### src/rtl/io_mmu_arb.sv
// io_mmu_arb: round-robin arbiter/sequencer sharing one IO-MMU translation
// port among NUM_REQ requesters. One translation in flight at a time; the
// lookup is held across TLB misses, the late permission result is folded
// in, and a watchdog forces a fault after TIMEOUT lookup cycles.
//
// Ports:
//   clk_i, rst_i          clock, synchronous active-high reset
//   req_val_i/vaddr/store per-requester request (held until req_rdy_o)
//   req_rdy_o             one-hot accept pulse (IDLE only)
//   res_*                 one-cycle response: id, paddr, fault, watchdog flag
//   busy_o                translation in progress
//   mmu_*                 translation port to/from the IO-MMU
module io_mmu_arb #(
  parameter int NUM_REQ = 2,
  parameter int VADDR   = 64,
  parameter int PADDR   = 40,
  parameter int TIMEOUT = 1024
) (
  input  logic                       clk_i,
  input  logic                       rst_i,
  input  logic [NUM_REQ-1:0]         req_val_i,
  input  logic [NUM_REQ*VADDR-1:0]   req_vaddr_i,
  input  logic [NUM_REQ-1:0]         req_store_i,
  output logic [NUM_REQ-1:0]         req_rdy_o,
  output logic                       res_val_o,
  output logic [$clog2(NUM_REQ)-1:0] res_id_o,
  output logic [PADDR-1:0]           res_paddr_o,
  output logic                       res_exc_o,
  output logic                       res_timeout_o,
  output logic                       busy_o,
  output logic                       mmu_req_o,
  output logic [VADDR-1:0]           mmu_vaddr_o,
  output logic                       mmu_store_o,
  input  logic                       mmu_hit_i,
  input  logic [PADDR-1:0]           mmu_paddr_i,
  input  logic                       mmu_exc_val_i
);
  localparam int IW = $clog2(NUM_REQ);
  localparam int CW = $clog2(TIMEOUT);
  localparam logic [CW-1:0] CNT_LAST = CW'(TIMEOUT - 1);

  typedef enum logic [1:0] {IDLE, LOOKUP, CHECK, RESP} state_t;
  state_t state_q, state_d;

  logic [IW-1:0]      ptr_q, id_q, gnt, idx;
  logic [NUM_REQ-1:0] gnt_oh;
  logic               found, gnt_store, store_q, exc_q, to_q;
  logic [VADDR-1:0]   gnt_vaddr, vaddr_q;
  logic [PADDR-1:0]   paddr_q;
  logic [CW-1:0]      cnt_q;

  // Round-robin pick: first requester set, searching from ptr+1 upward.
  always_comb begin
    found  = 1'b0;
    gnt    = '0;
    gnt_oh = '0;
    idx    = '0;
    for (int i = 1; i <= NUM_REQ; i++) begin
      idx = IW'((int'(ptr_q) + i) % NUM_REQ);
      if (!found && req_val_i[idx]) begin
        found       = 1'b1;
        gnt         = idx;
        gnt_oh[idx] = 1'b1;
      end
    end
    gnt_vaddr = '0;
    gnt_store = 1'b0;
    for (int k = 0; k < NUM_REQ; k++) begin
      if (gnt_oh[k]) begin
        gnt_vaddr = req_vaddr_i[k*VADDR +: VADDR];
        gnt_store = req_store_i[k];
      end
    end
  end

  always_ff @(posedge clk_i) begin
    if (rst_i) state_q <= IDLE;
    else       state_q <= state_d;
  end

  always_comb begin
    state_d   = state_q;
    req_rdy_o = '0;
    mmu_req_o = 1'b0;
    res_val_o = 1'b0;
    busy_o    = (state_q != IDLE);
    case (state_q)
      IDLE: begin
        // No accept while reset is asserted: the grant would be discarded.
        if (found && !rst_i) begin
          req_rdy_o = gnt_oh;
          state_d   = LOOKUP;
        end
      end
      LOOKUP: begin
        mmu_req_o = 1'b1;
        if (mmu_hit_i)                             state_d = CHECK;
        else if (mmu_exc_val_i || cnt_q == CNT_LAST) state_d = RESP;
      end
      CHECK:   state_d = RESP;
      default: begin
        res_val_o = 1'b1;
        state_d   = IDLE;
      end
    endcase
  end

  always_ff @(posedge clk_i) begin
    if (rst_i) begin
      ptr_q   <= IW'(NUM_REQ - 1);
      id_q    <= '0;
      vaddr_q <= '0;
      store_q <= 1'b0;
      paddr_q <= '0;
      cnt_q   <= '0;
      exc_q   <= 1'b0;
      to_q    <= 1'b0;
    end else begin
      case (state_q)
        IDLE: if (found) begin
          ptr_q   <= gnt;
          id_q    <= gnt;
          vaddr_q <= gnt_vaddr;
          store_q <= gnt_store;
          cnt_q   <= '0;
          exc_q   <= 1'b0;
          to_q    <= 1'b0;
        end
        LOOKUP: begin
          // Hit outranks a same-cycle exception; CHECK re-samples it.
          if (mmu_hit_i)          paddr_q <= mmu_paddr_i;
          else if (mmu_exc_val_i) exc_q   <= 1'b1;
          else if (cnt_q == CNT_LAST) begin
            exc_q <= 1'b1;
            to_q  <= 1'b1;
          end else cnt_q <= cnt_q + CW'(1);
        end
        CHECK:   exc_q <= mmu_exc_val_i;
        default: ;
      endcase
    end
  end

  assign res_id_o      = id_q;
  assign res_paddr_o   = paddr_q;
  assign res_exc_o     = exc_q;
  assign res_timeout_o = to_q;
  assign mmu_vaddr_o   = vaddr_q;
  assign mmu_store_o   = store_q;
endmodule
### config.mk
export PLATFORM = ihp-sg13g2
export DESIGN_NAME = io_mmu_arb
export DESIGN_NICKNAME = d
export VERILOG_FILES = /design/src/rtl/io_mmu_arb.sv
export SDC_FILE = /design/constraint.sdc
export NUM_CORES = 1
export LEC_CHECK = 0
export BUFFER_PORTS_ARGS = -buffer_cell sg13g2_buf_2
export CAP_MARGIN = 20
export CORE_ASPECT_RATIO = 1.75
export CORE_UTILIZATION = 45
export CTS_CLUSTER_DIAMETER = 40
export DETAILED_ROUTE_END_ITERATION = 16
export PLACE_DENSITY = 0.8
export SLEW_MARGIN = 15
export SYNTH_ARGS = -nofsm -noshare
export SYNTH_HDL_FRONTEND = slang
export SYNTH_SLANG_ARGS = --single-unit
### constraint.sdc
create_clock -name clk_i -period 1.2 [get_ports clk_i]
set_input_delay 0.18 -clock clk_i [delete_from_list [all_inputs] [get_ports clk_i]]
set_output_delay 0.18 -clock clk_i [all_outputs]
set_load 0.005 [all_outputs]
* Word-level counts from Yosys, hierarchy flattened
Index checks and enable logic that the tools add are counted.
** Storage, ports and cells
- Logic and storage cells :: 85
- Input bits :: 176
- Output and inout bits :: 113
- Bits in registers :: 121
** Cells by class
- Order comparisons :: 4
- Mux-type cells :: 39
- Reductions and logical operators :: 18
- $add $sub $neg :: 3
- Bitwise gates (word level) :: 1
- Equality and inequality tests :: 11
** Operators by type and width (number)
- $mux 64 :: 2
- $mux 10 :: 4
- $mux 1 :: 20
- $pmux 10 s2 :: 1
- $mux 2 :: 7
- $ne 2x2->1 const B :: 6
- $add 10x1->10 const B :: 1
- $eq 10x10->1 const B :: 1
- $reduce_and 5->1 :: 2
- $ne 3x3->1 const B :: 2
- $pmux 2 s3 :: 1
- $reduce_and 2->1 :: 3
- $logic_and 1x1->1 :: 4
- $lt 1x2->1 const B :: 2
- $reduce_and 4->1 :: 1
- $reduce_bool 2->1 :: 2
- $pmux 1 s3 :: 1
- $reduce_bool 3->1 :: 1
- $reduce_or 3->1 :: 1
- $add 1x1->1 const B :: 2
- $demux 1 s1 :: 2
- $eq 2x1->1 const B :: 1
- $eq 2x2->1 const B :: 1
- $ge 1x1->1 const B :: 2
- other kinds (5) :: 6

* Logic depth before layout (Yosys ltp)
Gate-level depths: netlist (run 1).
- Depth in word-level cells :: 10
- Mapped depth :: 8

* Worst setup path after synthesis (run 1)
No wires, ideal clock.
- Path kind :: register -> register
- Start :: register state_q[1]
- End :: register cnt_q[2]
- Data required time :: 1.076 ns
- Setup slack :: 0.091 ns
- Buffers on the path :: 1
- Data arrival time :: 0.985 ns
- Clock period less this slack :: 1.109 ns
- Stages on the path, launching flop included :: 8
- Path through :: dfrbpq_1 > nand2b_2 > inv_2 > a22oi_1 > buf_2 > o21ai_1 > mux2_1 > a21oi_2
** Between the ends
- Word-level cells in the longest chain between the ends :: 3
** RTL lines
- start: declaration :: line 43 : state_t state_q, state_d;
- start signal: assignment :: line 78 : else state_q <= state_d;
- $eq 2x1->1 / $logic_not 2->1 (equally long branches) :: line 119 : case (state_q)
- $ne 2x2->1 (no source line) / $reduce_bool 2->1 (equally long branches)
- $reduce_and 5->1 (no source line)
- end signal: assignment :: line 136 : end else cnt_q <= cnt_q + CW'(1);
- end: declaration :: line 50 : logic [CW-1:0] cnt_q;
Several ways; a longest one is shown, not always the timed one.
A chain may end at the register's enable or synchronous reset.

* Final worst setup path (run 1)
- Start :: register state_q[1]
- End :: output port req_rdy_o[1]
** Between the ends
- Word-level cells in the longest chain between the ends :: 2
** RTL lines
- $logic_not 2->1 :: line 87 : case (state_q)
- $mux 2 :: line 87
- end: declaration :: line 24 : output logic [NUM_REQ-1:0] req_rdy_o,
Every way passes these cells.

==> impl_metrics.yaml, run 1 <==
setup_path:
  path_cells: "nor2_2 -> buf_2 -> and2_2 -> nor2b_2 -> buf_2"
  crit_end: "req_rdy_o[1]"
  worstPathRequired_ns: 1.02
  cp_max_fo: 4
  slowest_stage: "dfrbpq_2"
  worstSetupEndpointType: "output port"
  r2r_slack_ns: 0.07
  worst-setup-path-type: "reg -> out"
  worst_setup_path_start_kind: "register"
  rr_worst_depth: 8
  r2r_start: "state_q[1]"
  r2r-end: "cnt_q[8]"
  worstPathArrival_ns: 1.04
  crit_path_frequent_cell: "buf_2"
  cpPeakStageDelay_ns: 0.20
  startpoint: "state_q[1]"
cts:
  htreeDepth: 5
  cts_root_buf: "buf_8"
  clock_path_buffers: 3
  clock_sink_count: 121
  insertion_delay_ns: 0.36
  cts_tree: "built"
  clk_pin_slew_ns: 0.02
  numCtsBuffers: 49
yosys:
  synthTopCellsByArea: "dfrbpq_1, nand2_1, a21oi_1"
  synth_compound_area_share_pct: 16.1
  postSynthCellCount: 583
  synth_area_leader_cell: "dfrbpq_1"
  synth_mux_area_share_pct: 0.378
  synthSimpleGateAreaFrac_pct: 19.7
  synthXorXnorAreaFrac_pct: 0.144
  synth_comb_area_leader: "simple AND/OR/NAND/NOR gates"
  yosys_warnings: 1
  synth_ff_type: "dfrbpq_1"
  yosysSeqAreaShare_pct: 58.8
  ys_types: 35
  yosys_register_bits: 121
  syn_area_um2: 10100
  synth_top_area_share_pct: 58.8
  syn_avg_cell_area_um2: 17.3
route:
  drc_errors: 0
  vias_per_cell: 5.39
  vias: 6141
  wl_per_cell_um: 26.5
  ant_nets: 0
  drt_iter0_drc: 468
  drt-total-wl_mm: 30.2
  dr.pass1.iters: 4
timing:
  setup_violations: 2
  rsz0062_at_grt: "yes"
  setup_ws_ns: -0.0210
  clock.fmax_mhz: 819
  timing.final.hold_violations: 0
  fin_crit_ns: 1.22
  slew_violations: 0
  worst_slew_pin_slew_ns: 0.202
  drv_fanout: 1
  setup_tns_ns: -0.0351
  fin_crit_sh_pct: 102
  slew-limit-headroom_pct: 91.9
  fin_worst_skew_ns: 0.00361
final_layout:
  layout.cells.most_common: "buf_2"
  diodes: 0
  final_layout_size_suffix_gt1_share_pct: 35.0
  nets: 1310
  stdcell_count: 1139
  syn2layout_area_growth_pct: 63.3
  seq_area_um2: 5930
  multi_input_area_um2: 3700
  final_cell_mix: "buf_2, tiehi, dfrbpq_1"
  n_fill_cell: 949
  fin_area_um2: 16500
  final_core_util_pct: 75.7
outcome:
  violations: "fanout limit, setup timing"
  status: "complete, but fails checks"
floorplan:
  ios: 289
  die_h_um: 233
  initial_core_util_pct: 46.3
  die_w_um: 148
  dieArea_um2: 34500
  core-area_um2: 21700
  rows: 51
  taps: 0
global_route:
  antenna_found_initial: 0
  grt_pass1_vias: 6101
  track_usage_pct: 11.5
  grt_pass1_wl_mm: 44.4
  grt-ovfl-total: 0
  grt_max_degree: 17
pwr:
  finalPower_mw: 13.0
  leakage_nw: 470
  ir_drop_uv: 19200
  p_per_area_nw_per_um2: 790
run:
  max-cap-violations: 0
placement:
  place_area_um2: 14100
  gp_congestion: 0.558
  dp_hpwl_mm: 22.6
  dpl.cell_count: 1033
  io_buffers: 288
min_path:
  hold_path.class: "in -> reg"
-- critical path: cells and delay by family (launching register included) --
kind / cells / cell delay (ns)
AND/OR/NAND/NOR: 3 / 0.28
flip-flops: 1 / 0.20
buffers and inverters: 2 / 0.19
-- final cells by class --
class	count	share of cell area [%]
Timing Repair Buffer	433	26.4
Inverter	11	0.375
Sequential cell	121	36.1
Clock inverter	7	0.232
Multi-Input combinational cell	397	22.5
Clock buffer	49	9.14
Tie cell	121	5.34
-- cell usage after synthesis (all sizes together), types with 4 or more instances --
cell / instances
o21ai: 4
nand2: 110
a21oi: 75
nand3: 4
a22oi: 26
nand2b: 6
a221oi: 41
buf: 53
inv: 11
nor2: 54
nor2b: 6
and2: 7
nor3: 48
dfrbpq: 121
-- cell families (layout without fill, tap and decap cells) --
logic type / count (synthesis) / in the layout
other: 1 / 121
buffers and inverters: 64 / 500
AO/OA/AOI/OAI: 148 / 148
multiplexers: 2 / 2
flip-flops: 121 / 121
AND/OR/NAND/NOR: 246 / 246
XOR/XNOR: 1 / 1
-- flip-flops by register name, indices dropped and copies added (netlist names) --
signal	count
res_timeout_o	1
cnt_q	10
res_id_o	1
res_exc_o	1
res_paddr_o	40
mmu_store_o	1
mmu_vaddr_o	64
ptr_q	1
state_q	2
-- power breakdown --
| part | switching (mW) | internal (mW) | total (mW) |
|---|---|---|---|
| Sequential | 0.104 | 5.88 | 5.98 |
| Clock | 1.57 | 3.96 | 5.53 |
| Combinational | 0.740 | 0.747 | 1.49 |
| Total | 2.41 | 10.6 | 13.0 |
-- per-layer routing --
metal / vias up / wire [um] / track usage (%)
Metal1: 3151 / - / -
Metal2: 2771 / 15800 / 30.3
Metal3: 219 / 12900 / 16.8
Metal4: 0 / 1470 / 0.338
Metal5: - / 0 / 0
-- worst min path at each step --
stage / to / cells past startpoint / startpoint
4_1_cts: res_paddr_o[7] / 3 / mmu_paddr_i[7]
3_3_place_gp: mmu_vaddr_o[54] / 2 / mmu_vaddr_o[54]
2_1_floorplan: res_timeout_o / 2 / res_timeout_o
5_1_grt: res_paddr_o[25] / 3 / mmu_paddr_i[25]
3_5_place_dp: mmu_vaddr_o[54] / 2 / mmu_vaddr_o[54]
6_report: cnt_q[2] / 2 / rst_i
-- what timing repair did --
action / 4_1_cts / 5_1_grt
hold buffers: 38 / 1
hold endpoints to repair: 38 / 1
setup buffers: 7 / 4
setup endpoints to repair: 3 / 39
gates resized for setup: 8 / 11
pin swaps: 2 / 5
-- per-stage QoR --
| stage | setup slack [ns] | hold slack, ns |
|---|---|---|
| 6_report | -0.0210 | 0.0259 |
| 5_1_grt | -0.0968 | 0.00788 |
| 4_1_cts | -0.0318 | 0.00457 |
| 3_5_place_dp | 0.0372 | 0.281 |
| 3_3_place_gp | 0.0699 | 0.278 |
| 2_1_floorplan | 0.0910 | 0.276 |
(Power assumes the default switching activity.)
==> run 2: changes to the inputs <==
==> constraint.sdc (replaced) <==
create_clock -name clk_i -period 1.5 [get_ports clk_i]
set_input_delay 0.225 -clock clk_i [delete_from_list [all_inputs] [get_ports clk_i]]
set_output_delay 0.225 -clock clk_i [all_outputs]
set_load 0.005 [all_outputs]
==> impl_metrics.yaml, run 2 (same netlist as run 1, synthesis figures left out) <==
route:
  wl_per_cell_um: 25.3
  drc_errors: 0
  vias: 5767
  drt_iter0_drc: 350
  ant_nets: 0
  dr.pass1.iters: 4
  vias_per_cell: 5.29
  drt-total-wl_mm: 27.6
floorplan:
  rows: 51
  core-area_um2: 21700
  dieArea_um2: 34500
  initial_core_util_pct: 46.3
  die_w_um: 148
  taps: 0
  die_h_um: 233
  ios: 289
global_route:
  grt_pass1_wl_mm: 40.6
  track_usage_pct: 10.4
  grt-ovfl-total: 0
  grt_pass1_vias: 5829
  grt_max_degree: 17
  antenna_found_initial: 0
pwr:
  leakage_nw: 500
  p_per_area_nw_per_um2: 657
  ir_drop_uv: 11900
  finalPower_mw: 10.2
min_path:
  hold_path.class: "in -> reg"
cts:
  numCtsBuffers: 49
  clk_pin_slew_ns: 0.02
  cts_tree: "built"
  insertion_delay_ns: 0.37
  cts_root_buf: "buf_8"
  htreeDepth: 5
  clock_sink_count: 121
  clock_path_buffers: 3
setup_path:
  worst_setup_path_start_kind: "register"
  worstSetupEndpointType: "register"
  worstPathRequired_ns: 1.74
  worstPathArrival_ns: 1.56
  cp_max_fo: 6
  worst-setup-path-type: "reg -> reg"
final_layout:
  multi_input_area_um2: 3660
  syn2layout_area_growth_pct: 54.6
  largest_register_ffs: 64
  n_fill_cell: 1017
  final_cell_mix: "buf_2, dfrbpq_1, tiehi"
  final_layout_size_suffix_gt1_share_pct: 33.1
  layout.cells.most_common: "buf_2"
  diodes: 0
  nets: 1261
  seq_area_um2: 5930
timing:
  slew-limit-headroom_pct: 87.8
  clock.fmax_mhz: 756
  rsz0062_at_grt: "no"
  setup_tns_ns: 0
  setup_violations: 0
  slew_violations: 0
  fin_worst_skew_ns: 0.0130
  fin_crit_sh_pct: 88.2
  drv_fanout: 1
  timing.final.hold_violations: 0
  worst_slew_pin_slew_ns: 0.305
  fin_crit_ns: 1.32
run:
  max-cap-violations: 0
placement:
  io_buffers: 288
  dp_hpwl_mm: 22.2
  gp_congestion: 0.569
outcome:
  violations: "fanout limit"
  status: "complete, but fails checks"
==> run 2: changes by cell type in the layout (fill, tap and decap cells not counted), moves of 3 or more <==
cell	previous run	this run
dlygate4sd3_1	39	11
buf_2	313	297
buf_8	48	37
buf_1	62	70
dfrbpq_1	118	121
dfrbpq_2	3	0
==> run 2: power breakdown <==
part / internal [mW] / switching (mW)
registers: 4.70 / 0.0834
logic: 0.483 / 0.549
clock network: 3.17 / 1.25
total: 8.35 / 1.88
==> run 2: layer usage <==
layer	track usage, %	wire length (um)	vias to the layer above
Metal4	0.221	685	0
Metal3	16.7	12800	125
Metal5	0	0	-
Metal2	25.8	14100	2597
Metal1	-	-	3045
==> run 2: path summary, 6_finish.rpt <==
path	end	startpoint	slack [ns]	cells past startpoint
setup / recovery	cnt_q[2]	state_q[1]	0.18	6
hold / removal	res_paddr_o[1]	mmu_paddr_i[1]	0.03	3
setup reg to reg	cnt_q[2]	state_q[1]	0.18	6
hold reg to reg	mmu_vaddr_o[54]	mmu_vaddr_o[54]	0.29	2
==> run 2: metrics by stage <==
step,utilization [%],hold WS [ns],worst slack [ns],std cells,area (um^2)
4_1_cts,70.7,0.00618,0.0553,1077,15400
3_5_place_dp,63.6,0.282,0.137,1021,13800
5_1_grt,71.6,0.00131,0.0666,1090,15600
3_3_place_gp,63.6,0.281,0.223,1021,13800
2_1_floorplan,-,0.276,0.363,703,10900
6_report,71.6,0.0298,0.177,1090,15600
==> run 2: what timing repair did <==
action / in CTS / in global routing
setup buffers: 0 / 2
hold buffers: 0 / 11
hold endpoints to repair: 0 / 11
setup endpoints to repair: 2 / 2
gates resized for setup: 2 / 0
pin swaps: 0 / 1
==> run 2: final cells by class <==
type / count / share of cell area (%)
flip-flops and latches: 121 / 38.1
multi-input cells: 397 / 23.5
repair buffers: 384 / 22.5
clock buffers: 49 / 9.66
tie cells: 121 / 5.64
inverters: 11 / 0.396
clock inverters: 7 / 0.245
==> run 2: critical path, stage by stage, from the launching register on <==
cell      delay [ns]
dfrbpq_1        0.22
nand2b_2        0.17
inv_2           0.07
a22oi_1         0.15
o21ai_1         0.29
mux2_1          0.23
a21oi_2         0.06
==> run 3: changes to the inputs <==
--- a/config.mk
+++ b/config.mk
@@ -5,6 +5,7 @@
 export SDC_FILE = /design/constraint.sdc
 export NUM_CORES = 1
 export LEC_CHECK = 0
+export ABC_AREA = 1
 export BUFFER_PORTS_ARGS = -buffer_cell sg13g2_buf_2
 export CAP_MARGIN = 20
 export CORE_ASPECT_RATIO = 1.75
==> impl_metrics.yaml, run 3 <==
timing:
  fin_worst_skew_ns: 0.00524
  slew-limit-headroom_pct: 91.0
  setup_violations: 0
  fin_crit_ns: 1.42
  clock.fmax_mhz: 703
  setup_tns_ns: 0
  timing.final.hold_violations: 0
  fin_crit_sh_pct: 94.8
  slew_violations: 0
  rsz0062_at_grt: "no"
  worst_slew_pin_slew_ns: 0.226
  drv_fanout: 1
route:
  vias: 5937
  drt-total-wl_mm: 28.3
  drc_errors: 0
  drt_iter0_drc: 319
  wl_per_cell_um: 25.8
  vias_per_cell: 5.41
  ant_nets: 0
  dr.pass1.iters: 5
pwr:
  switching_share_pct: 19.7
  p_switching_mw: 2.10
  p_per_area_nw_per_um2: 691
  cellInternalPower_mw: 8.56
  leakage_nw: 506
  ir_drop_uv: 14600
  comb_power_share_pct: 11.7
  pwr-share-clk_pct: 41.6
  seqPwrFrac_pct: 46.7
cts:
  cts_root_buf: "buf_8"
  clock_path_buffers: 3
  htreeDepth: 5
  insertion_delay_ns: 0.37
  clk_pin_slew_ns: 0.02
  clock_sink_count: 121
  cts_tree: "built"
  numCtsBuffers: 49
final_layout:
  n_fill_cell: 1024
  diodes: 0
  final_layout_size_suffix_gt1_share_pct: 34.0
  fin_area_um2: 15400
  largest_register_ffs: 64
  seq_area_um2: 5930
  nets: 1268
  layout.cells.most_common: "buf_2"
  syn2layout_area_growth_pct: 53.5
  final_cell_mix: "buf_2, dfrbpq_1, tiehi"
  multi_input_area_um2: 3390
global_route:
  antenna_found_initial: 0
  grt-ovfl-total: 0
  grt_pass1_vias: 5907
  track_usage_pct: 11.1
  grt_pass1_wl_mm: 42.4
  grt_max_degree: 17
yosys:
  synth_area_leader_cell: "dfrbpq_1"
  yosysMostFrequentCell: "dfrbpq_1"
  postSynthCellCount: 598
  synthTopCellsByArea: "dfrbpq_1, a21oi_1, o21ai_1"
  synth_common_cells: "dfrbpq_1, a21oi_1, o21ai_1"
  ys_types: 21
  yosysSeqAreaShare_pct: 59.0
  synth_top_area_share_pct: 59.0
  yosys_register_bits: 121
  syn_area_um2: 10100
  syn_avg_cell_area_um2: 16.8
  synth_ff_type: "dfrbpq_1"
  yosys_warnings: 1
floorplan:
  taps: 0
  core-area_um2: 21700
  initial_core_util_pct: 46.4
  die_h_um: 233
  rows: 51
  dieArea_um2: 34400
  die_w_um: 148
  ios: 289
setup_path:
  cp_max_fo: 4
  worstSetupEndpointType: "output port"
  worst-setup-path-type: "reg -> out"
  worstPathRequired_ns: 1.27
  worstPathArrival_ns: 1.20
  worst_setup_path_start_kind: "register"
run:
  max-cap-violations: 0
min_path:
  hold_path.class: "in -> reg"
placement:
  io_buffers: 288
  dp_hpwl_mm: 22.9
  place_area_um2: 13800
  gp_congestion: 0.610
outcome:
  status: "complete, but fails checks"
  violations: "fanout limit"
==> run 3: cell types whose count changed after synthesis, moves of 39 or more <==
cell      previous run  this run
a221oi_1            41         0
a22oi_1             26        65
inv_1               10        62
nand2_1            110        36
nor3_1              47         3
o21ai_1              4        92
==> run 3: final cells by class <==
cell class | instances | area share [%]
Clock buffer | 49 | 9.75
Clock inverter | 7 | 0.247
Inverter | 63 | 2.26
Multi-Input combinational cell | 365 | 22.0
Sequential cell | 121 | 38.4
Tie cell | 121 | 5.69
Timing Repair Buffer | 371 | 21.6
==> run 3: critical path: stages (launching register included) <==
cell,delay [ns]
dfrbpq_1,0.19
nor2_1,0.16
inv_1,0.14
nor2_2,0.10
inv_1,0.07
nor2_1,0.08
buf_2,0.09
==> run 3: stage by stage <==
stage | hold slack [ns] | setup WS [ns] | instances | power (mW) | utilization [%]
final | 0.0201 | 0.0783 | 1097 | 10.7 | 71.3
after global routing | 0.000806 | 0.00138 | 1097 | 11.0 | 71.3
after CTS | 0.00373 | 0.0587 | 1094 | 10.7 | 71.1
after detailed placement | 0.285 | 0.150 | 1037 | 6.23 | 63.9
after global placement | 0.280 | 0.198 | 1037 | 6.19 | 63.9
after floorplan | 0.273 | 0.354 | 718 | 5.55 | -
==> run 3: kinds of logic after synthesis <==
| group | after synthesis | synth area share (%) |
|---|---|---|
| buffers and inverters | 111 | 7.26 |
| AO/OA/AOI/OAI | 270 | 25.6 |
| flip-flops | 121 | 59.0 |
| other | 1 | 0.0722 |
| AND/OR/NAND/NOR | 95 | 8.16 |
==> run 3: worst paths after layout <==
path	startpoint	end	slack, ns	cells after the start
min	mmu_paddr_i[14]	res_paddr_o[14]	0.02	3
max	state_q[1]	req_rdy_o[1]	0.08	6
max reg2reg	state_q[1]	cnt_q[8]	0.09	8
min reg2reg	res_exc_o	res_exc_o	0.29	2
==> run 3: timing repair <==
| action | in CTS | in global routing |
|---|---|---|
| pin swaps | 1 | 2 |
| setup buffers | 1 | 2 |
| endpoints found under the setup margin | 1 | 9 |
| endpoints found under the hold margin | 0 | 1 |
| hold buffers | 0 | 1 |
| resized for setup | 0 | 2 |
| gates cloned | 0 | 0 |
==> run 3: routing by layer <==
metal / share of wire, % / global-route usage, % / wire length [um]
Metal2: 53 / 28.4 / 14800
Metal3: 44 / 16.9 / 12500
Metal4: 3.2 / 0.0651 / 901
Metal5: 0 / 0 / 0
==> run 3: power groups by stage <==
| stage | Clock [mW] | Combinational [mW] | Sequential [mW] |
|---|---|---|---|
| finish | 4.44 | 1.24 | 4.98 |
| detailed placement | 0 | 1.22 | 5.01 |
| global placement | 0 | 1.20 | 5.00 |
| global route | 4.64 | 1.38 | 5.01 |
| CTS | 4.46 | 1.23 | 4.98 |
| floorplan | 0 | 0.558 | 4.99 |
